This run uses the ASAP7 PDK with modified .lib files. The gates' delay, capacitance and power values were changed, so the results differ from those of the original ASAP7. The other PDK files (.lef, .gds, wire RC) are unchanged.

[src/rtl/serial_pattern_source.sv]
// Parallel-to-serial source for the bit-serial sequence detector's din input.
// Words arrive over valid/ready; a one-word holding buffer keeps back-to-back words gapless.
module serial_pattern_source #(
    parameter int WIDTH     = 8,
    parameter bit MSB_FIRST = 1'b1
) (
    input  logic             clk,
    input  logic             reset,
    input  logic [WIDTH-1:0] data_in,
    input  logic             load_valid,
    output logic             load_ready,
    output logic             dout,
    output logic             dout_valid,
    output logic             dout_last,
    output logic             busy
);

    // state | meaning
    // IDLE  | no word in flight, dout_valid low
    // SHIFT | sreg bit selected by cnt is on dout this cycle
    typedef enum logic {
        IDLE  = 1'b0,
        SHIFT = 1'b1
    } state_t;

    localparam int                CNT_W    = $clog2(WIDTH);
    localparam logic [CNT_W-1:0] CNT_LAST = CNT_W'(WIDTH - 1);

    state_t           state_q, state_d;
    logic [CNT_W-1:0] cnt_q, cnt_d;
    logic [WIDTH-1:0] sreg_q, sreg_d;
    logic [WIDTH-1:0] pend_q, pend_d;
    logic             pend_full_q, pend_full_d;
    logic             dout_q, dout_d;
    logic             dout_valid_q, dout_valid_d;
    logic             dout_last_q, dout_last_d;
    logic             accept;

    function automatic logic first_bit(input logic [WIDTH-1:0] w);
        return MSB_FIRST ? w[WIDTH-1] : w[0];
    endfunction

    function automatic logic [WIDTH-1:0] shift_word(input logic [WIDTH-1:0] w);
        return MSB_FIRST ? {w[WIDTH-2:0], 1'b0} : {1'b0, w[WIDTH-1:1]};
    endfunction

    assign load_ready = !pend_full_q;
    assign accept     = load_valid && load_ready;

    always_comb begin
        state_d     = state_q;
        cnt_d       = cnt_q;
        sreg_d      = sreg_q;
        pend_d      = pend_q;
        pend_full_d = pend_full_q;

        case (state_q)
            IDLE: begin
                if (accept) begin
                    sreg_d  = data_in;
                    cnt_d   = '0;
                    state_d = SHIFT;
                end
            end
            SHIFT: begin
                if (cnt_q != CNT_LAST) begin
                    sreg_d = shift_word(sreg_q);
                    cnt_d  = cnt_q + CNT_W'(1);
                    if (accept) begin
                        pend_d      = data_in;
                        pend_full_d = 1'b1;
                    end
                end else if (pend_full_q) begin
                    sreg_d      = pend_q;
                    pend_full_d = 1'b0;
                    cnt_d       = '0;
                end else if (accept) begin
                    // bypass the holding buffer when a word arrives on the last-bit edge
                    sreg_d = data_in;
                    cnt_d  = '0;
                end else begin
                    cnt_d   = '0;
                    state_d = IDLE;
                end
            end
            default: begin
                state_d = IDLE;
                cnt_d   = '0;
            end
        endcase

        dout_valid_d = (state_d == SHIFT);
        dout_d       = dout_valid_d ? first_bit(sreg_d) : 1'b0;
        dout_last_d  = dout_valid_d && (cnt_d == CNT_LAST);
    end

    always_ff @(posedge clk or negedge reset) begin
        if (!reset) begin
            state_q      <= IDLE;
            cnt_q        <= '0;
            sreg_q       <= '0;
            pend_q       <= '0;
            pend_full_q  <= 1'b0;
            dout_q       <= 1'b0;
            dout_valid_q <= 1'b0;
            dout_last_q  <= 1'b0;
        end else begin
            state_q      <= state_d;
            cnt_q        <= cnt_d;
            sreg_q       <= sreg_d;
            pend_q       <= pend_d;
            pend_full_q  <= pend_full_d;
            dout_q       <= dout_d;
            dout_valid_q <= dout_valid_d;
            dout_last_q  <= dout_last_d;
        end
    end

    assign dout       = dout_q;
    assign dout_valid = dout_valid_q;
    assign dout_last  = dout_last_q;
    assign busy       = dout_valid_q | pend_full_q;

endmodule

[config.mk]
export PLATFORM = asap7
export DESIGN_NAME = serial_pattern_source
export DESIGN_NICKNAME = d
export VERILOG_FILES = /design/src/rtl/serial_pattern_source.sv
export SDC_FILE = /design/constraint.sdc
export NUM_CORES = 1
export LEC_CHECK = 0
export BC_NLDM_LIB_FILES = /design/modified/asap7sc7p5t_AO_RVT_FF_nldm_211120.lib /design/modified/asap7sc7p5t_INVBUF_RVT_FF_nldm_220122.lib /design/modified/asap7sc7p5t_OA_RVT_FF_nldm_211120.lib /design/modified/asap7sc7p5t_SIMPLE_RVT_FF_nldm_211120.lib /design/modified/asap7sc7p5t_SEQ_RVT_FF_nldm_220123.lib
export BUFFER_PORTS_ARGS = -buffer_cell BUFx2_ASAP7_75t_R
export CAP_MARGIN = 40
export CORE_MARGIN = 3
export CORE_UTILIZATION = 57
export CORNER = BC
export DETAILED_ROUTE_END_ITERATION = 8
export GPL_TIMING_DRIVEN = 0
export PLACE_DENSITY_LB_ADDON = 0.15
export SLEW_MARGIN = 40
export SYNTH_ARGS = -nofsm -noshare
export SYNTH_HDL_FRONTEND = slang
export SYNTH_SLANG_ARGS = --single-unit
export TNS_END_PERCENT = 20
[constraint.sdc]
# times in ps, capacitances in fF
create_clock -name clk -period 157 [get_ports clk]
set_input_delay 7.85 -clock clk [delete_from_list [all_inputs] [get_ports clk]]
set_output_delay 7.85 -clock clk [all_outputs]
set_load 3 [all_outputs]
[asap7_excerpts/config.mk]
# Some lines of asap7/config.mk
# The design's config.mk overrides what is set with ?=.
export DONT_USE_CELLS          = *x1p*_ASAP7* *xp*_ASAP7*
export DONT_USE_CELLS          += SDF* ICG*
export PLACE_DENSITY ?= 0.60
export MIN_ROUTING_LAYER       ?= M2
export MIN_CLK_ROUTING_LAYER   ?= M4
export MAX_ROUTING_LAYER       ?= M7
[asap7_excerpts/tech.lef]
# Some lines of asap7/lef/asap7_tech_1x_201209.lef
LAYER M2
  TYPE ROUTING ;
  DIRECTION HORIZONTAL ;
  WIDTH 0.018 ;
  PITCH 0.045 0.036 ;
END M2
LAYER M3
  TYPE ROUTING ;
  DIRECTION VERTICAL ;
  PITCH 0.036 ;
  WIDTH 0.018 ;
END M3
LAYER M4
  TYPE ROUTING ;
  DIRECTION HORIZONTAL ;
  PITCH 0.048 ;
  WIDTH 0.024 ;
END M4
LAYER M5
  TYPE ROUTING ;
  DIRECTION VERTICAL ;
  PITCH 0.048 ;
  WIDTH 0.024 ;
END M5
LAYER M6
  TYPE ROUTING ;
  DIRECTION HORIZONTAL ;
  PITCH 0.064 ;
  WIDTH 0.032 ;
END M6
LAYER M7
  TYPE ROUTING ;
  DIRECTION VERTICAL ;
  PITCH 0.064 ;
  WIDTH 0.032 ;
  TYPE ROUTING ;
  DIRECTION VERTICAL ;
END M7
# Some lines of asap7/lef/asap7sc7p5t_28_R_1x_220121a.lef
SITE asap7sc7p5t
  CLASS CORE ;
  SIZE 0.054 BY 0.270 ;
END asap7sc7p5t
[asap7_excerpts/setRC.tcl]
# Some lines of asap7/setRC.tcl
# kohm/um and fF/um, for estimates until the routed wires are extracted.
set_layer_rc -layer M2 -resistance 4.62311E-02 -capacitance 1.84542E-01
set_layer_rc -layer M3 -resistance 3.63251E-02 -capacitance 1.53955E-01
set_layer_rc -layer M4 -resistance 2.03083E-02 -capacitance 1.89434E-01
set_layer_rc -layer M5 -resistance 1.93005E-02 -capacitance 1.71593E-01
set_layer_rc -layer M6 -resistance 1.18619E-02 -capacitance 1.76146E-01
set_layer_rc -layer M7 -resistance 1.25311E-02 -capacitance 1.47030E-01
set_wire_rc -signal -resistance 3.23151E-02 -capacitance 1.73323E-01
set_wire_rc -clock -resistance 5.13971E-02 -capacitance 1.44549E-01
[asap7_excerpts/modified/cells.lib]
/* Modified .lib (not the original ASAP7 values) */
/* Excerpt of the modified library that the flow read. It holds, for a selection of cell families,
   the type with the most total area after synthesis of the first run. Some cells of the worst setup
   path after synthesis of the first run are included. Delay tables are given for some arcs of that
   path, cut to the rows and columns near its slews and loads. Of an arc's conditions, only those
   that set its delay on the path are kept. Further tables are examples, with their first few index
   points only. All files have the units and conditions of the first. Everything else is left out.
   */
/* /design/modified/asap7sc7p5t_AO_RVT_FF_nldm_211120.lib (modified) */
library (asap7sc7p5t_AO_RVT_FF_nldm_211120) {
  delay_model : table_lookup;
  capacitive_load_unit (1,ff);
  leakage_power_unit : "1pW";
  time_unit : "1ps";
  voltage_unit : "1V";
  input_threshold_pct_fall : 50;
  input_threshold_pct_rise : 50;
  nom_voltage : 0.77;
  output_threshold_pct_fall : 50;
  output_threshold_pct_rise : 50;
  slew_lower_threshold_pct_fall : 10;
  slew_lower_threshold_pct_rise : 10;
  slew_upper_threshold_pct_fall : 90;
  slew_upper_threshold_pct_rise : 90;
  lu_table_template (delay_template_7x7_x1) {
    variable_1 : input_net_transition;
    variable_2 : total_output_net_capacitance;
  }
  cell (AO21x1_ASAP7_75t_R) {
    area : 0.08748;
    pin (Y) {
      direction : output;
      function : "(A1 * A2) + (B)";
      max_capacitance : 46.08;
      timing () {
        related_pin : "B";
        timing_sense : positive_unate;
        timing_type : combinational;
        when : "(!A1 * A2)";
        cell_rise (delay_template_7x7_x1) {
          index_1 ("5, 10, 20");
          index_2 ("0.72, 1.44, 2.88");
          values ( \
            "10.5499, 12.7273, 16.7235", \
            "12.0684, 14.2172, 18.226", \
            "14.2324, 16.4256, 20.4744" \
          );
        }
      }
    }
    pin (A1) {
      direction : input;
      capacitance : 0.545607;
      rise_capacitance : 0.545607;
      fall_capacitance : 0.538205;
    }
    pin (A2) {
      direction : input;
      capacitance : 0.558072;
      rise_capacitance : 0.558072;
      fall_capacitance : 0.557921;
    }
    pin (B) {
      direction : input;
      capacitance : 0.558327;
      rise_capacitance : 0.5516;
      fall_capacitance : 0.558327;
    }
  }
  cell (AO32x1_ASAP7_75t_R) {
    area : 0.11664;
    leakage_power () {
      value : 89.1542;
    }
    pin (Y) {
      direction : output;
      function : "(A1 * A2 * A3) + (B1 * B2)";
      max_capacitance : 46.08;
    }
    pin (A1) {
      direction : input;
      capacitance : 0.489221;
      rise_capacitance : 0.484909;
      fall_capacitance : 0.489221;
    }
    pin (A2) {
      direction : input;
      capacitance : 0.413369;
      rise_capacitance : 0.413369;
      fall_capacitance : 0.410421;
    }
    pin (A3) {
      direction : input;
      capacitance : 0.455354;
      rise_capacitance : 0.455354;
      fall_capacitance : 0.452172;
    }
    pin (B1) {
      direction : input;
      capacitance : 0.4276;
      rise_capacitance : 0.42694;
      fall_capacitance : 0.4276;
    }
    pin (B2) {
      direction : input;
      capacitance : 0.389918;
      rise_capacitance : 0.389918;
      fall_capacitance : 0.3854;
    }
  }
}
/* /design/modified/asap7sc7p5t_INVBUF_RVT_FF_nldm_220122.lib (modified) */
library (asap7sc7p5t_INVBUF_RVT_FF_nldm_211120) {
  lu_table_template (delay_template_7x7_x1) {
    variable_1 : input_net_transition;
    variable_2 : total_output_net_capacitance;
  }
  cell (BUFx2_ASAP7_75t_R) {
    area : 0.0729;
    pin (Y) {
      direction : output;
      function : "A";
      max_capacitance : 92.16;
      timing () {
        related_pin : "A";
        timing_sense : positive_unate;
        timing_type : combinational;
        cell_fall (delay_template_7x7_x1) {
          index_1 ("5, 10, 20");
          index_2 ("5.76, 11.52, 23.04");
          values ( \
            "19.0326, 25.8357, 39.0253", \
            "20.6107, 27.4118, 40.6159", \
            "23.6849, 30.4447, 43.6416" \
          );
        }
      }
    }
    pin (A) {
      direction : input;
      capacitance : 0.484715;
      rise_capacitance : 0.484715;
      fall_capacitance : 0.484433;
    }
  }
  cell (BUFx6f_ASAP7_75t_R) {
    area : 0.1458;
    leakage_power () {
      value : 302.679;
    }
    pin (Y) {
      direction : output;
      function : "A";
      max_capacitance : 184.32;
    }
    pin (A) {
      direction : input;
      capacitance : 1.11985;
      rise_capacitance : 1.11985;
      fall_capacitance : 1.11688;
    }
  }
  cell (INVx1_ASAP7_75t_R) {
    area : 0.04374;
    leakage_power () {
      value : 23.4837;
    }
    pin (Y) {
      direction : output;
      function : "!A";
      max_capacitance : 46.08;
      timing () {
        related_pin : "A";
        timing_sense : negative_unate;
        timing_type : combinational;
        cell_rise (delay_template_7x7_x1) {
          index_1 ("5, 10");
          index_2 ("0.72, 1.44, 2.88");
          values ( \
            "4.53029, 6.25288, 9.62597", \
            "5.8195, 7.71972, 11.0776" \
          );
        }
      }
    }
    pin (A) {
      direction : input;
      capacitance : 0.635856;
      rise_capacitance : 0.635821;
      fall_capacitance : 0.635856;
    }
  }
}
/* /design/modified/asap7sc7p5t_OA_RVT_FF_nldm_211120.lib (modified) */
library (asap7sc7p5t_OA_RVT_FF_nldm_211120) {
  lu_table_template (delay_template_7x7_x1) {
    variable_1 : input_net_transition;
    variable_2 : total_output_net_capacitance;
  }
  power_lut_template (power_template_7x7_x1) {
    variable_1 : input_transition_time;
    variable_2 : total_output_net_capacitance;
  }
  cell (OAI22x1_ASAP7_75t_R) {
    area : 0.1458;
    leakage_power () {
      value : 86.4562;
    }
    pin (Y) {
      direction : output;
      function : "(!A1 * !A2) + (!B1 * !B2)";
      max_capacitance : 46.08;
      timing () {
        related_pin : "B1";
        timing_sense : negative_unate;
        timing_type : combinational;
        when : "(A1 * A2 * !B2)";
        cell_rise (delay_template_7x7_x1) {
          index_1 ("20, 40, 80");
          index_2 ("0.72, 1.44, 2.88");
          values ( \
            "8.47589, 9.91206, 12.545", \
            "10.5529, 12.2777, 15.3573", \
            "13.6438, 15.7784, 19.4704" \
          );
        }
      }
      internal_power () {
        related_pin : "B2";
        when : "(!A1 * A2 * !B1)";
        rise_power (power_template_7x7_x1) {
          index_1 ("5, 10");
          index_2 ("0.72, 1.44, 2.88");
          values ( \
            "0.660361, 0.662113, 0.666321", \
            "0.649045, 0.649586, 0.656977" \
          );
        }
      }
    }
    pin (A1) {
      direction : input;
      capacitance : 1.30543;
      rise_capacitance : 1.28761;
      fall_capacitance : 1.30543;
    }
    pin (A2) {
      direction : input;
      capacitance : 1.45536;
      rise_capacitance : 1.45536;
      fall_capacitance : 1.45431;
    }
    pin (B1) {
      direction : input;
      capacitance : 1.20379;
      rise_capacitance : 1.20228;
      fall_capacitance : 1.20379;
    }
    pin (B2) {
      direction : input;
      capacitance : 1.36169;
      rise_capacitance : 1.36169;
      fall_capacitance : 1.34376;
    }
  }
}
/* /design/modified/asap7sc7p5t_SIMPLE_RVT_FF_nldm_211120.lib (modified) */
library (asap7sc7p5t_SIMPLE_RVT_FF_nldm_250407) {
  lu_table_template (delay_template_7x7) {
    variable_1 : input_net_transition;
    variable_2 : total_output_net_capacitance;
  }
  power_lut_template (power_template_7x7) {
    variable_1 : input_transition_time;
    variable_2 : total_output_net_capacitance;
  }
  cell (AND2x2_ASAP7_75t_R) {
    area : 0.08748;
    pin (Y) {
      direction : output;
      function : "(A * B)";
      max_capacitance : 92.16;
      timing () {
        related_pin : "B";
        timing_sense : positive_unate;
        timing_type : combinational;
        cell_rise (delay_template_7x7) {
          index_1 ("10, 20");
          index_2 ("1.44, 2.88, 5.76");
          values ( \
            "12.6458, 14.6212, 18.0431", \
            "14.7525, 16.7268, 20.1649" \
          );
        }
      }
    }
    pin (A) {
      direction : input;
      capacitance : 0.554216;
      rise_capacitance : 0.554216;
      fall_capacitance : 0.543151;
    }
    pin (B) {
      direction : input;
      capacitance : 0.565471;
      rise_capacitance : 0.564616;
      fall_capacitance : 0.565471;
    }
  }
  cell (AND4x1_ASAP7_75t_R) {
    area : 0.10206;
    cell_leakage_power : 64.4999;
    leakage_power () {
      value : 64.4999;
    }
    pin (Y) {
      direction : output;
      function : "(A * B * C * D)";
      max_capacitance : 46.08;
    }
    pin (A) {
      direction : input;
      capacitance : 0.644438;
      rise_capacitance : 0.64326;
      fall_capacitance : 0.644438;
    }
    pin (B) {
      direction : input;
      capacitance : 0.601582;
      rise_capacitance : 0.601582;
      fall_capacitance : 0.59125;
    }
    pin (C) {
      direction : input;
      capacitance : 0.599869;
      rise_capacitance : 0.599869;
      fall_capacitance : 0.588619;
    }
    pin (D) {
      direction : input;
      capacitance : 0.617455;
      rise_capacitance : 0.617455;
      fall_capacitance : 0.605491;
    }
  }
  cell (NAND2x1_ASAP7_75t_R) {
    area : 0.08748;
    cell_leakage_power : 51.8462;
    leakage_power () {
      value : 51.8462;
    }
    pin (Y) {
      direction : output;
      function : "(!A) + (!B)";
      max_capacitance : 46.08;
      timing () {
        related_pin : "A";
        timing_sense : negative_unate;
        timing_type : combinational;
        cell_rise (delay_template_7x7) {
          index_1 ("5, 10");
          index_2 ("0.72, 1.44");
          values ( \
            "4.88561, 6.14704", \
            "5.91821, 7.18717" \
          );
        }
      }
      internal_power () {
        related_pin : "B";
        rise_power (power_template_7x7) {
          index_1 ("5, 10");
          index_2 ("0.72, 1.44");
          values ( \
            "0.282301, 0.308647", \
            "0.257475, 0.280333" \
          );
        }
      }
    }
    pin (A) {
      direction : input;
      capacitance : 1.29478;
      rise_capacitance : 1.29478;
      fall_capacitance : 1.25437;
    }
    pin (B) {
      direction : input;
      capacitance : 1.29666;
      rise_capacitance : 1.29473;
      fall_capacitance : 1.29666;
    }
  }
  cell (NOR2x1_ASAP7_75t_R) {
    area : 0.08748;
    cell_leakage_power : 29.3587;
    leakage_power () {
      value : 29.3587;
    }
    pin (Y) {
      direction : output;
      function : "(!A * !B)";
      max_capacitance : 46.08;
      timing () {
        related_pin : "A";
        timing_sense : negative_unate;
        timing_type : combinational;
        cell_rise (delay_template_7x7) {
          index_1 ("5, 10");
          index_2 ("0.72, 1.44");
          values ( \
            "3.91273, 5.00209", \
            "4.61554, 5.73967" \
          );
        }
      }
    }
    pin (A) {
      direction : input;
      capacitance : 1.1766;
      rise_capacitance : 1.13697;
      fall_capacitance : 1.1766;
    }
    pin (B) {
      direction : input;
      capacitance : 1.19253;
      rise_capacitance : 1.19253;
      fall_capacitance : 1.19041;
    }
  }
  cell (OR2x2_ASAP7_75t_R) {
    area : 0.08748;
    cell_leakage_power : 72.6233;
    leakage_power () {
      value : 72.6233;
    }
    pin (Y) {
      direction : output;
      function : "(A) + (B)";
      max_capacitance : 92.16;
    }
    pin (A) {
      direction : input;
      capacitance : 0.551154;
      rise_capacitance : 0.539051;
      fall_capacitance : 0.551154;
    }
    pin (B) {
      direction : input;
      capacitance : 0.54916;
      rise_capacitance : 0.54916;
      fall_capacitance : 0.548612;
    }
  }
  cell (OR4x1_ASAP7_75t_R) {
    area : 0.10206;
    pin (Y) {
      direction : output;
      function : "(A) + (B) + (C) + (D)";
      max_capacitance : 46.08;
      timing () {
        related_pin : "A";
        timing_sense : positive_unate;
        timing_type : combinational;
        cell_fall (delay_template_7x7) {
          index_1 ("10, 20");
          index_2 ("0.72, 1.44");
          values ( \
            "13.6495, 15.3767", \
            "15.2723, 16.9912" \
          );
        }
      }
    }
    pin (A) {
      direction : input;
      capacitance : 0.630653;
      rise_capacitance : 0.630653;
      fall_capacitance : 0.629165;
    }
    pin (B) {
      direction : input;
      capacitance : 0.589099;
      rise_capacitance : 0.578058;
      fall_capacitance : 0.589099;
    }
    pin (C) {
      direction : input;
      capacitance : 0.587841;
      rise_capacitance : 0.575679;
      fall_capacitance : 0.587841;
    }
    pin (D) {
      direction : input;
      capacitance : 0.605225;
      rise_capacitance : 0.592003;
      fall_capacitance : 0.605225;
    }
  }
  cell (TIEHIx1_ASAP7_75t_R) {
    area : 0.04374;
    cell_leakage_power : 1.04646;
    leakage_power () {
      value : 1.04646;
    }
    pin (H) {
      direction : output;
      function : "1";
    }
  }
}
/* /design/modified/asap7sc7p5t_SEQ_RVT_FF_nldm_220123.lib (modified) */
library (asap7sc7p5t_SEQ_RVT_FF_nldm_220123) {
  lu_table_template (delay_template_7x7) {
    variable_1 : input_net_transition;
    variable_2 : total_output_net_capacitance;
  }
  power_lut_template (passive_power_template_7x1) {
    variable_1 : input_transition_time;
  }
  cell (DFFASRHQNx1_ASAP7_75t_R) {
    area : 0.37908;
    leakage_power () {
      value : 263.126;
    }
    pin (QN) {
      direction : output;
      function : "IQN";
      max_capacitance : 46.08;
      timing () {
        related_pin : "CLK";
        timing_sense : non_unate;
        timing_type : rising_edge;
        cell_fall (delay_template_7x7) {
          index_1 ("5, 10");
          index_2 ("2.88, 5.76, 11.52");
          values ( \
            "37.4053, 45.1119, 57.5406", \
            "38.6356, 46.3399, 58.7681" \
          );
        }
      }
    }
    pin (CLK) {
      direction : input;
      capacitance : 0.518247;
      rise_capacitance : 0.518247;
      fall_capacitance : 0.518047;
      internal_power () {
        when : "(!D * !RESETN * !SETN * !QN)";
        rise_power (passive_power_template_7x1) {
          index_1 ("5, 10, 20");
          values ( \
            "0.55527, 0.547236, 0.539454" \
          );
        }
      }
    }
    pin (D) {
      direction : input;
      capacitance : 0.642132;
      rise_capacitance : 0.642132;
      fall_capacitance : 0.639126;
    }
    pin (RESETN) {
      direction : input;
      capacitance : 0.826996;
      rise_capacitance : 0.826996;
      fall_capacitance : 0.824312;
    }
    pin (SETN) {
      direction : input;
      capacitance : 1.19939;
      rise_capacitance : 1.19697;
      fall_capacitance : 1.19939;
    }
    ff (IQN,IQNN) {
      clear : "!SETN";
      clocked_on : "CLK";
      next_state : "!D";
      preset : "!RESETN";
    }
  }
}
# results with the modified .lib
Word-level counts from Yosys, hierarchy flattened
Cells that the tools add are included.
Widths: inputs -> output; s select.

word-level totals
  bits in registers = 23
  input port bits = 11
  output and inout port bits = 5
  word-level logic and storage cells = 32

operators by class
  add/subtract/negate cells = 1
  equal/unequal tests = 3
  muxes and demuxes = 14
  bitwise logic cells = 2
  reduce and logical (&&, ||, !) cells = 5

operators with widths
  kind                 number
  $mux 8               3
  $pmux 8 s2           1
  $mux 1               6
  $mux 3               2
  $pmux 3 s2           1
  $add 3x1->3 const B  1
  $eq 3x3->1 const B   1
  $ne 3x3->1 const B   1
  $reduce_and 3->1     1
  $logic_and 1x1->1    2
  $ne 2x2->1 const B   1
  $pmux 1 s2           1
  $reduce_and 2->1     1
  $logic_not 1->1      1
  $not 1->1            1
  $or 1x1->1           1

Logic depth before layout (Yosys ltp)
Gate-level depths: netlist of the first run.

  depth in word-level cells = 7
  mapped depth = 7
  gate-level depth less buffers = 4

Worst setup path after synthesis of the first run
OpenSTA, ideal clock, no wires.

  kind = reg-to-reg
  from = register pend_full_q
  to = register dout_q (netlist: dout)
  setup time = 11.8 ps
  arrival = 127.4 ps
  data required time = 145.2 ps
  slack = 17.8 ps
  cell stages (with the launch flop) = 7
  path buffers = 2
  clock period less this slack = 139.2 ps
  cell sequence = DFFASRHQNx1 -> BUFx4f -> OR4x1 -> BUFx2 -> OAI22x1 -> AND2x2 -> AO21x1

between the ends
  word-level cells in the longest chain between the ends = 7
  elaborated cells between the ends (all ways) = 11
  classes of those cells = mux (9); reduce/logical (2)

RTL lines
  what                                             line    RTL
  from (decl)                                      33      logic pend_full_q, pend_full_d;
  from (signal assigned)                           112     pend_full_q <= pend_full_d;
  $logic_not 1->1                                  47      assign load_ready = !pend_full_q;
  $logic_and 1x1->1                                48      assign accept = load_valid && load_ready;
  $mux 8 / $mux 1 (equally long branches)          59, 77
  $mux 8 / $mux 1 (equally long branches)          73      end else if (pend_full_q) begin
  $mux 8 / $mux 1 (equally long branches)          66      if (cnt_q != CNT_LAST) begin
  $pmux 8 s2 / $pmux 1 s2 (equally long branches)  57      case (state_q)
  $mux 1 *                                         93      dout_d = dout_valid_d ? first_bit(sreg_d) : 1'b0;
  via dout_d                                       34      logic dout_q, dout_d;
  to (signal assigned)                             113     dout_q <= dout_d;
  to (decl)                                        34

The timed path passes the listed nets; every way through them passes the cells marked *.
A chain may end at the register's enable or synchronous reset.

Final worst setup path of the first run
  from = register dout_valid_q (netlist: dout_valid)
  to = output port dout_valid

RTL lines
  what                    line  RTL
  from (decl)             35    logic dout_valid_q, dout_valid_d;
  from (signal assigned)  114   dout_valid_q <= dout_valid_d;
  to (decl)               13    output logic dout_valid,

No word-level cell between the ends.

The excerpt's cells in the synthesized netlist of the first run
cells by type
  cell              number  area (um2)
  DFFASRHQNx1       22      8.340
  OAI22x1           7       1.021
  NAND2x1           11      0.962
  NOR2x1            10      0.875
  AO32x1            7       0.816
  AO21x1            9       0.787
  BUFx6f            4       0.583
  OR2x2             6       0.525
  BUFx2             4       0.292
  OR4x1             2       0.204
  INVx1             4       0.175
  AND4x1            1       0.102
  AND2x2            1       0.087
  TIEHIx1           1       0.044
  other types (13)  20      2.581
  all cells         109     17.394

Worst setup path after synthesis of the first run, arc by arc
OpenSTA, ideal clock, no wires.

launch
  kind = reg-to-reg
  clock arrival at the launching flip-flop = 0.0 ps

arcs
  cell         pins       transitions   input transition (ps)  fanout  load capacitance (fF)  arc delay (ps)
  DFFASRHQNx1  CLK -> QN  rise -> fall  0.0                    2       3.92                   38.9
  BUFx4f       A -> Y     fall -> fall  25.4                   9       8.12                   22.1
  OR4x1        A -> Y     fall -> fall  13.6                   1       0.48                   13.7
  BUFx2        A -> Y     fall -> fall  5.2                    7       8.43                   22.2
  OAI22x1      B1 -> Y    fall -> rise  23.2                   1       0.56                   8.5
  AND2x2       B -> Y     rise -> rise  11.1                   1       0.55                   11.7
  AO21x1       B -> Y     rise -> rise  4.9                    1       0.64                   10.3

at the end point
  arrival = 127.4 ps
  data required time = 145.2 ps
  slack = 17.8 ps

# results with the modified .lib
==> results.json, run 1 <==
{
  "yosys_warnings": 1,
  "grt_pass1_wl_um": 529,
  "avgSynthCellArea_um2": 0.160,
  "multi_input_comb_area_um2": 7.17,
  "worstMarginPinSlew_ps": 73.1,
  "antennaDiodeCount": 0,
  "drt_iter0_drc": 21,
  "ys_top_cells_by_area": "DFFASRHQNx1 (48%), OAI22x1 (5.9%), NAND2x1 (5.5%), NOR2x1 (5.0%), AO32x1 (4.7%)",
  "grt_overflow": 0,
  "powerDensity_nw_per_um2": 67100,
  "finalCriticalPeriod_ps": 149,
  "worst_slack_ps": 8.24,
  "slew_headroom_pct": 77.2,
  "die_h_um": 11.5,
  "final_area_um2": 22.4,
  "path_clk_slew_ps": 29,
  "cp_max_fo": 10,
  "die_area_um2": 133,
  "rsz0062_at_grt": "no",
  "outcome": "completed",
  "maxCapViolCount": 0,
  "synthArstFlopShare_pct": 100,
  "synth_cells": 109,
  "post_cts.repair.setup_buffers": 0,
  "wl_um": 324,
  "drv_slew": 0,
  "clkLatencyLatePin_ps": 35,
  "power.total_mw": 1.50,
  "start_util_pct": 62.2,
  "wl_m4_um": 31,
  "drc": 0,
  "ys_seq_area_share_pct": 47.9,
  "m2_length_um": 118,
  "grt_max_degree": 23,
  "grt_pass1_vias": 1125,
  "synthTopCellsByCount": "DFFASRHQNx1 (22), NAND2x1 (11), NOR2x1 (10)",
  "grt.total_usage_pct": 2.99,
  "regToRegSetupSlack_ps": 13,
  "dr_wl_m3_um": 160,
  "syn2layout_area_growth_pct": 28.6,
  "synth_cell_type_count": 27,
  "cp.arrival_ps": 141,
  "final_antenna_net_count": 0,
  "finalClockSkew_ps": 2.98,
  "core_region_area_um2": 28.0,
  "final-seq-area_um2": 8.34,
  "clock.fmax_mhz": 6720,
  "dp.final_hpwl_um": 238,
  "reg2reg_depth": 6,
  "hold_buffers": 18,
  "cts_buffers": 3,
  "synth_top_area_cell": "DFFASRHQNx1",
  "end_kind": "output port",
  "worst-setup-path-type": "reg -> out",
  "fill_cells": 138,
  "firstDrtPassIters": 2,
  "preCtsSetupSlack_ps": 18.6,
  "crit_required_ps": 149,
  "drive_gt1_share_pct": 38.3,
  "timing.hold.ws_ps": 3.77,
  "setup_violations": 0,
  "vdd_drop_max_uv": 37300,
  "htree_num_levels": 1,
  "viasPerCell": 5.77,
  "p_leak_nw": 11.4,
  "critical_path.startpoint_type": "register",
  "fin_crit_sh_pct": 94.8,
  "fp.dieW_um": 11.5,
  "rows": 19,
  "setup_tns_ps": 0,
  "holdCritPathClass": "in -> async",
  "synth_top_area_share_pct": 47.9,
  "ios": 16,
  "cts-resized-gates": 0,
  "synth-main-ff-cell": "DFFASRHQNx1",
  "r2r_start": "cnt_q[1]$_DFF_PN0_",
  "globalplace.congestion": 0.481,
  "wl_per_cell_um": 1.58,
  "hold_viol": 0,
  "crit_start": "dout_valid$_DFF_PN0_",
  "placed_area_um2": 20.5,
  "vias": 1182,
  "yosysMostFrequentCell": "DFFASRHQNx1",
  "synth_area_um2": 17.4,
  "crit_path_end": "dout_valid",
  "fin_nets": 179,
  "cts_root_buf": "BUFx2",
  "clockBufferDepth": 2,
  "synth-seq-cells": 22,
  "cts_tree": "built",
  "reg2reg_to": "pend_q[5]$_DFFE_PN0P_",
  "port_buffers": 15,
  "cts_sinks": 22
}
[registers in the layout, indices dropped and copies added (netlist names)]
register / count
pend_q: 8
sreg_q: 7
cnt_q: 3
dout: 1
dout_last: 1
dout_valid: 1
pend_full_q: 1
[how the worst min path moves through the flow]
stage | slack, ps | cells past startpoint | from | end
2_1_floorplan | -6 | 0 | reset | cnt_q[0]$_DFF_PN0_
3_3_place_gp | 24 | 1 | reset | dout$_DFF_PN0_
3_5_place_dp | 24 | 1 | reset | pend_q[7]$_DFFE_PN0P_
4_1_cts | 3 | 5 | data_in[0] | sreg_q[0]$_DFF_PN0_
5_1_grt | 2 | 5 | data_in[0] | sreg_q[0]$_DFF_PN0_
6_report | 4 | 3 | reset | pend_q[7]$_DFFE_PN0P_
[area by class of cell]
cell class | count | area share (%)
inverter | 5 | 1.04
tap | 38 | 4.95
buffer | 12 | 7.17
tie | 22 | 4.30
multi-input combinational | 69 | 32.1
timing repair buffer | 33 | 10.8
sequential | 22 | 37.3
clock buffer | 4 | 2.41
[where the power goes]
group	leakage, nW	switching [mW]	internal (mW)
Combinational	7.48	0.306	0.384
Sequential	3.43	0.0776	0.561
Clock	0.530	0.0688	0.103
[worst max-delay path: stages, from the launching register on]
cell and delay [ps]:
DFFASRHQNx1 37, BUFx6f 18, INVx2 8, BUFx2 21
BUFx2 20
[stage by stage]
step	cells	utilization, %
after floorplan	130	-
after global placement	183	73.3
after detailed placement	183	73.3
after CTS	205	79.9
after global routing	205	79.9
final	205	79.9
[cell families after synthesis]
group	after synthesis	share of synthesized area (%)
AO/OA/AOI/OAI	33	21.5
buffers and inverters	17	10.6
flip-flops	22	47.9
other	1	0.251
AND/OR/NAND/NOR	36	19.8
[per-layer routing]
layer | GRT usage, % | part of all wire (%)
M4 | 1.51 | 9.6
M6 | 0 | 0
M2 | 5.84 | 36
M5 | 1.19 | 4.6
M3 | 6.00 | 49
M7 | 0 | 0
[cells in the final DEF (no fill, tap or decap), types with 2 or more instances in the layout]
cell,instances
NAND2x1,11
AO32x1,7
BUFx12f,2
BUFx6f,4
AOI21x1,2
NOR2x1,10
OR2x2,6
AO21x1,9
OR4x1,2
TIEHIx1,22
AO21x2,2
OAI21x1,4
INVx1,4
OAI22x1,7
DFFASRHQNx1,22
OA21x2,2
BUFx2,40
(Power assumes the default switching activity.)
==> run 2: changes to the inputs <==
- ABC_AREA: default -> 1
- CORE_UTILIZATION: 57 -> 58
- CTS_CLUSTER_DIAMETER: default -> 10
# results with the modified .lib
==> results.json, run 2 <==
{
  "outcome": "completed",
  "synth_top_area_cell": "DFFASRHQNx1",
  "wl_m4_um": 30,
  "final_antenna_net_count": 0,
  "finalClockSkew_ps": 4.26,
  "core_region_area_um2": 33.7,
  "slew_headroom_pct": 75.5,
  "synth_area_um2": 20.9,
  "port_buffers": 15,
  "globalplace.congestion": 0.486,
  "grt_max_degree": 24,
  "p_leak_nw": 14.0,
  "final_area_um2": 26.3,
  "critical_path.startpoint_type": "register",
  "synth_top_area_share_pct": 41.7,
  "clock.fmax_mhz": 7150,
  "maxCapViolCount": 0,
  "cts-resized-gates": 0,
  "firstDrtPassIters": 2,
  "drt_iter0_drc": 3,
  "vias": 1391,
  "finalCriticalPeriod_ps": 140,
  "reg.largest.list": "pend_q x8, sreg_q x8, cnt_q x3",
  "cpPeakStageDelay_ps": 39,
  "preCtsSetupSlack_ps": 24.6,
  "yosys_warnings": 1,
  "cts_root_buf": "BUFx2",
  "worst_slack_ps": 17.1,
  "avgSynthCellArea_um2": 0.144,
  "hold_viol": 0,
  "rows": 21,
  "powerDensity_nw_per_um2": 15700,
  "dp.final_hpwl_um": 270,
  "cp_max_fo": 9,
  "yosysMostFrequentCell": "NOR2x1",
  "clockBufferDepth": 2,
  "wl_per_cell_um": 1.50,
  "die_h_um": 12.0,
  "cts_tree": "built",
  "finalNonFillerCells": 253,
  "synth-main-ff-cell": "DFFASRHQNx1",
  "grt.total_usage_pct": 3.29,
  "fin_crit_sh_pct": 89.1,
  "ys_top_cells_by_area": "DFFASRHQNx1 (42%), NOR2x1 (18%), NAND2x1 (8.4%), OAI21x1 (6.7%), NAND3x1 (6.1%)",
  "power.total_mw": 0.411,
  "cp.arrival_ps": 165,
  "crit_required_ps": 182,
  "ys_seq_area_share_pct": 41.7,
  "path_cells": "BUFx6f -> NAND2x2 -> INVx4 -> NAND2x2 -> INVx6 -> OAI21x1",
  "synthTopCellsByCount": "NOR2x1 (42), DFFASRHQNx1 (23), NAND2x1 (20)",
  "drive_gt1_share_pct": 29.9,
  "synth_cell_type_count": 20,
  "setup_tns_ps": 0,
  "fill_cells": 167,
  "synth-seq-cells": 23,
  "final_util_pct": 78.1,
  "ios": 16,
  "clkLatencyLatePin_ps": 37,
  "worstMarginPinSlew_ps": 78.4,
  "timing.hold.ws_ps": 4.81,
  "start_util_pct": 62.0,
  "m2_length_um": 137,
  "synth_cells": 145,
  "die_area_um2": 144,
  "crit_slowest_cell": "DFFASRHQNx1",
  "setup_violations": 0,
  "cts_sinks": 23,
  "grt_overflow": 0,
  "final_common_cell": "BUFx2",
  "place_inst": 224,
  "vdd_drop_max_uv": 6100,
  "end_kind": "register",
  "worst-setup-path-type": "reg -> reg",
  "synthArstFlopShare_pct": 100,
  "path_clk_slew_ps": 31,
  "drc": 0,
  "rsz0062_at_grt": "no",
  "drv_slew": 0,
  "cpMostUsedCell": "NAND2x2",
  "viasPerCell": 5.50,
  "dr_wl_m3_um": 194,
  "final_cell_mix": "BUFx2 (43), NOR2x1 (42), DFFASRHQNx1 (23), TIEHIx1 (23), NAND2x1 (20)",
  "wl_um": 380,
  "fp.dieW_um": 12.0,
  "holdCritPathClass": "in -> async",
  "antennaDiodeCount": 0,
  "syn2layout_area_growth_pct": 25.8,
  "grt_pass1_wl_um": 628,
  "fin_nets": 223,
  "htree_num_levels": 1,
  "placed_area_um2": 24.2,
  "cts_buffers": 3,
  "grt_pass1_vias": 1381
}
## run 2: cell count changes after synthesis, sizes merged, moves of 6 or more
cell	change
AO21	-9
AO32	-7
BUF	-7
INV	+10
NAND2	+11
NAND3	+8
NOR2	+34
OAI21	+8
OAI22	-6
OR2	-6
## run 2: worst max-delay path, delay by kind of cell, from the launching register on
kind | cells | cell delay [ps]
simple gates | 2 | 31
flops | 1 | 39
compound gates | 1 | 7
buf+inv | 3 | 45
## run 2: metal layers
metal / vias up / part of all wire [%] / global-route usage, %
M7: - / 0 / 0
M6: 0 / 0 / 0
M5: 0 / 4.5 / 1.40
M4: 15 / 7.9 / 1.16
M3: 50 / 51 / 6.79
M2: 767 / 36 / 6.62
M1: 559 / - / -
## run 2: worst paths after layout
kind / cells after the start / slack [ps] / start / end
max: 6 / 17 / pend_full_q$_DFFE_PN0P_ / pend_q[6]$_DFFE_PN0P_
min: 3 / 5 / reset / pend_q[6]$_DFFE_PN0P_
max reg2reg: 6 / 17 / pend_full_q$_DFFE_PN0P_ / pend_q[6]$_DFFE_PN0P_
min reg2reg: 1 / 33 / pend_q[0]$_DFFE_PN0P_ / pend_q[0]$_DFFE_PN0P_
max in group asynchronous: 3 / 132 / reset / sreg_q[5]$_DFF_PN0_
min in group clk: 5 / 5 / data_in[7] / pend_q[7]$_DFFE_PN0P_
## run 2: what timing repair did
action / CTS / global route
hold buffers: 24 / 1
setup buffers: 0 / 0
hold endpoints to repair: 40 / 1
## run 2: area by class of cell
class,count,area (µm²),area share [%]
Clock inverter,1,0.0729,0.277
Inverter,15,0.787,3.00
Sequential cell,23,8.72,33.2
Timing Repair Buffer,40,2.92,11.1
Tap cell,42,1.22,4.66
Clock buffer,3,0.219,0.832
Multi-Input combinational cell,101,10.6,40.4
Tie cell,23,1.01,3.83
Buffer,5,0.729,2.77
## run 2: kinds of logic (layout without fill, tap and decap cells)
family | count (synthesis) | in the layout | share of synthesized area, %
flops | 23 | 23 | 41.7
compound gates | 22 | 22 | 11.7
other cells | 1 | 23 | 0.209
buf+inv | 20 | 64 | 7.26
simple gates | 79 | 79 | 39.1
## run 2: power by group
group | switching [mW] | internal (mW) | total (mW)
sequential | 0 | 0.266 | 0.266
clock | 0.0716 | 0.0383 | 0.110
combinational | 0.0174 | 0.0184 | 0.0358
total | 0.0890 | 0.322 | 0.411
==> run 3: changes to the inputs <==
- CORE_ASPECT_RATIO: default -> 0.7
# results with the modified .lib
==> results.json, run 3 (synthesis gave the netlist of run 2 again) <==
{
  "worst_slack_ps": 15.0,
  "ios": 16,
  "grt_max_degree": 24,
  "globalplace.congestion": 0.502,
  "rsz0062_at_grt": "no",
  "htree_num_levels": 1,
  "syn2layout_area_growth_pct": 23.4,
  "p_leak_nw": 13.8,
  "cpMostUsedCell": "NAND2x2",
  "hp-start": "data_in[6]",
  "vias": 1409,
  "dr_wl_m3_um": 190,
  "vdd_drop_max_uv": 4240,
  "clkLatencyLatePin_ps": 36,
  "post_cts.repair.setup_buffers": 0,
  "final_antenna_net_count": 0,
  "cts_tree": "built",
  "reg.largest.list": "pend_q x8, sreg_q x8, cnt_q x3",
  "reg2reg_to": "pend_q[4]$_DFFE_PN0P_",
  "cp_max_fo": 9,
  "clock.fmax_mhz": 7040,
  "wl_per_cell_um": 1.64,
  "grt.total_usage_pct": 3.30,
  "preCtsSetupSlack_ps": 24.4,
  "hold_end": "sreg_q[6]$_DFF_PN0_",
  "path_clk_slew_ps": 30,
  "maxCapViolCount": 0,
  "wl_m4_um": 43,
  "hold_buffers": 19,
  "die_h_um": 11.0,
  "powerDensity_nw_per_um2": 16300,
  "start_util_pct": 63.9,
  "setup_violations": 0,
  "worst-setup-path-type": "reg -> reg",
  "firstDrtPassIters": 4,
  "antennaDiodeCount": 0,
  "worstMarginPinSlew_ps": 82.1,
  "crit_required_ps": 182,
  "grt_pass1_vias": 1301,
  "finalClockSkew_ps": 3.98,
  "holdCritPathClass": "in -> reg",
  "drc": 0,
  "clockBufferDepth": 2,
  "viasPerCell": 5.85,
  "regToRegSetupSlack_ps": 15,
  "cts_sinks": 23,
  "core_region_area_um2": 32.7,
  "dp.final_hpwl_um": 287,
  "cp.arrival_ps": 167,
  "m2_length_um": 144,
  "path_cells": "BUFx6f -> NAND2x2 -> INVx4 -> NAND2x2 -> INVx6 -> OAI21x1",
  "drive_gt1_share_pct": 28.5,
  "r2r_start": "pend_full_q$_DFFE_PN0P_",
  "reg2reg_depth": 6,
  "port_buffers": 15,
  "fin_nets": 219,
  "drv_slew": 0,
  "critical_path.startpoint_type": "register",
  "drt_iter0_drc": 45,
  "cts-resized-gates": 0,
  "cts_buffers": 3,
  "hold_viol": 0,
  "cts_root_buf": "BUFx2",
  "setup_tns_ps": 0,
  "cpPeakStageDelay_ps": 38,
  "finalCriticalPeriod_ps": 142,
  "outcome": "completed",
  "slew_headroom_pct": 74.3,
  "wl_um": 396,
  "final_common_cell": "NOR2x1",
  "grt_pass1_wl_um": 636,
  "fp.dieW_um": 13.2,
  "final_cell_mix": "NOR2x1 (42), BUFx2 (39), DFFASRHQNx1 (23), TIEHIx1 (23), NAND2x1 (20)",
  "die_area_um2": 145,
  "hold_depth": 5,
  "end_kind": "register",
  "rows": 17,
  "grt_overflow": 0,
  "fin_crit_sh_pct": 90.4,
  "crit_slowest_cell": "DFFASRHQNx1"
}
run 3: changes by cell type in the layout (fill, tap and decap cells not counted), sizes merged:
cell	previous run	this run
BUF	48	45
INV	16	15
run 3: how the worst max path moves through the flow:
stage / from / end
finish: pend_full_q$_DFFE_PN0P_ / pend_q[4]$_DFFE_PN0P_
global route: pend_full_q$_DFFE_PN0P_ / pend_q[4]$_DFFE_PN0P_
CTS: dout_valid$_DFF_PN0_ / dout_valid
detailed placement: pend_full_q$_DFFE_PN0P_ / pend_q[5]$_DFFE_PN0P_
global placement: pend_full_q$_DFFE_PN0P_ / pend_q[0]$_DFFE_PN0P_
floorplan: pend_full_q$_DFFE_PN0P_ / pend_q[4]$_DFFE_PN0P_
run 3: worst max-delay path, delay by kind of cell (launching register included):
| family | cells | cell delay (ps) |
|---|---|---|
| AO/OA/AOI/OAI | 1 | 7 |
| flip-flops | 1 | 38 |
| buffers and inverters | 3 | 44 |
| AND/OR/NAND/NOR | 2 | 31 |
run 3: cell type report:
class,count,area (µm²)
Buffer,5,0.729
Clock buffer,4,0.321
Fill cell,158,6.93
Inverter,15,0.787
Multi-Input combinational cell,101,10.6
Sequential cell,23,8.72
Tap cell,34,0.991
Tie cell,23,1.01
Timing Repair Buffer,36,2.62
run 3: layer usage:
layer	GRT usage, %	up-vias	part of all wire (%)
M7	0	-	0
M6	0	0	0
M5	1.00	0	4.3
M4	1.65	8	11
M3	6.03	89	48
M2	7.40	762	36
M1	-	550	-
run 3: stage by stage:
stage	power (mW)	area [µm²]	util [%]	hold slack (ps)	instances
2_1_floorplan	0.280	21.9	-	-5.67	167
3_3_place_gp	0.294	23.9	73.2	20.5	216
3_5_place_dp	0.295	23.9	73.2	20.5	216
4_1_cts	0.417	25.6	78.4	0.796	239
5_1_grt	0.426	25.8	78.8	0.833	241
6_report	0.420	25.8	78.8	0.833	241
run 3: power breakdown:
group | switching, mW | internal (mW)
combinational | 0.0168 | 0.0163
sequential | 0 | 0.266
clock | 0.0702 | 0.0511
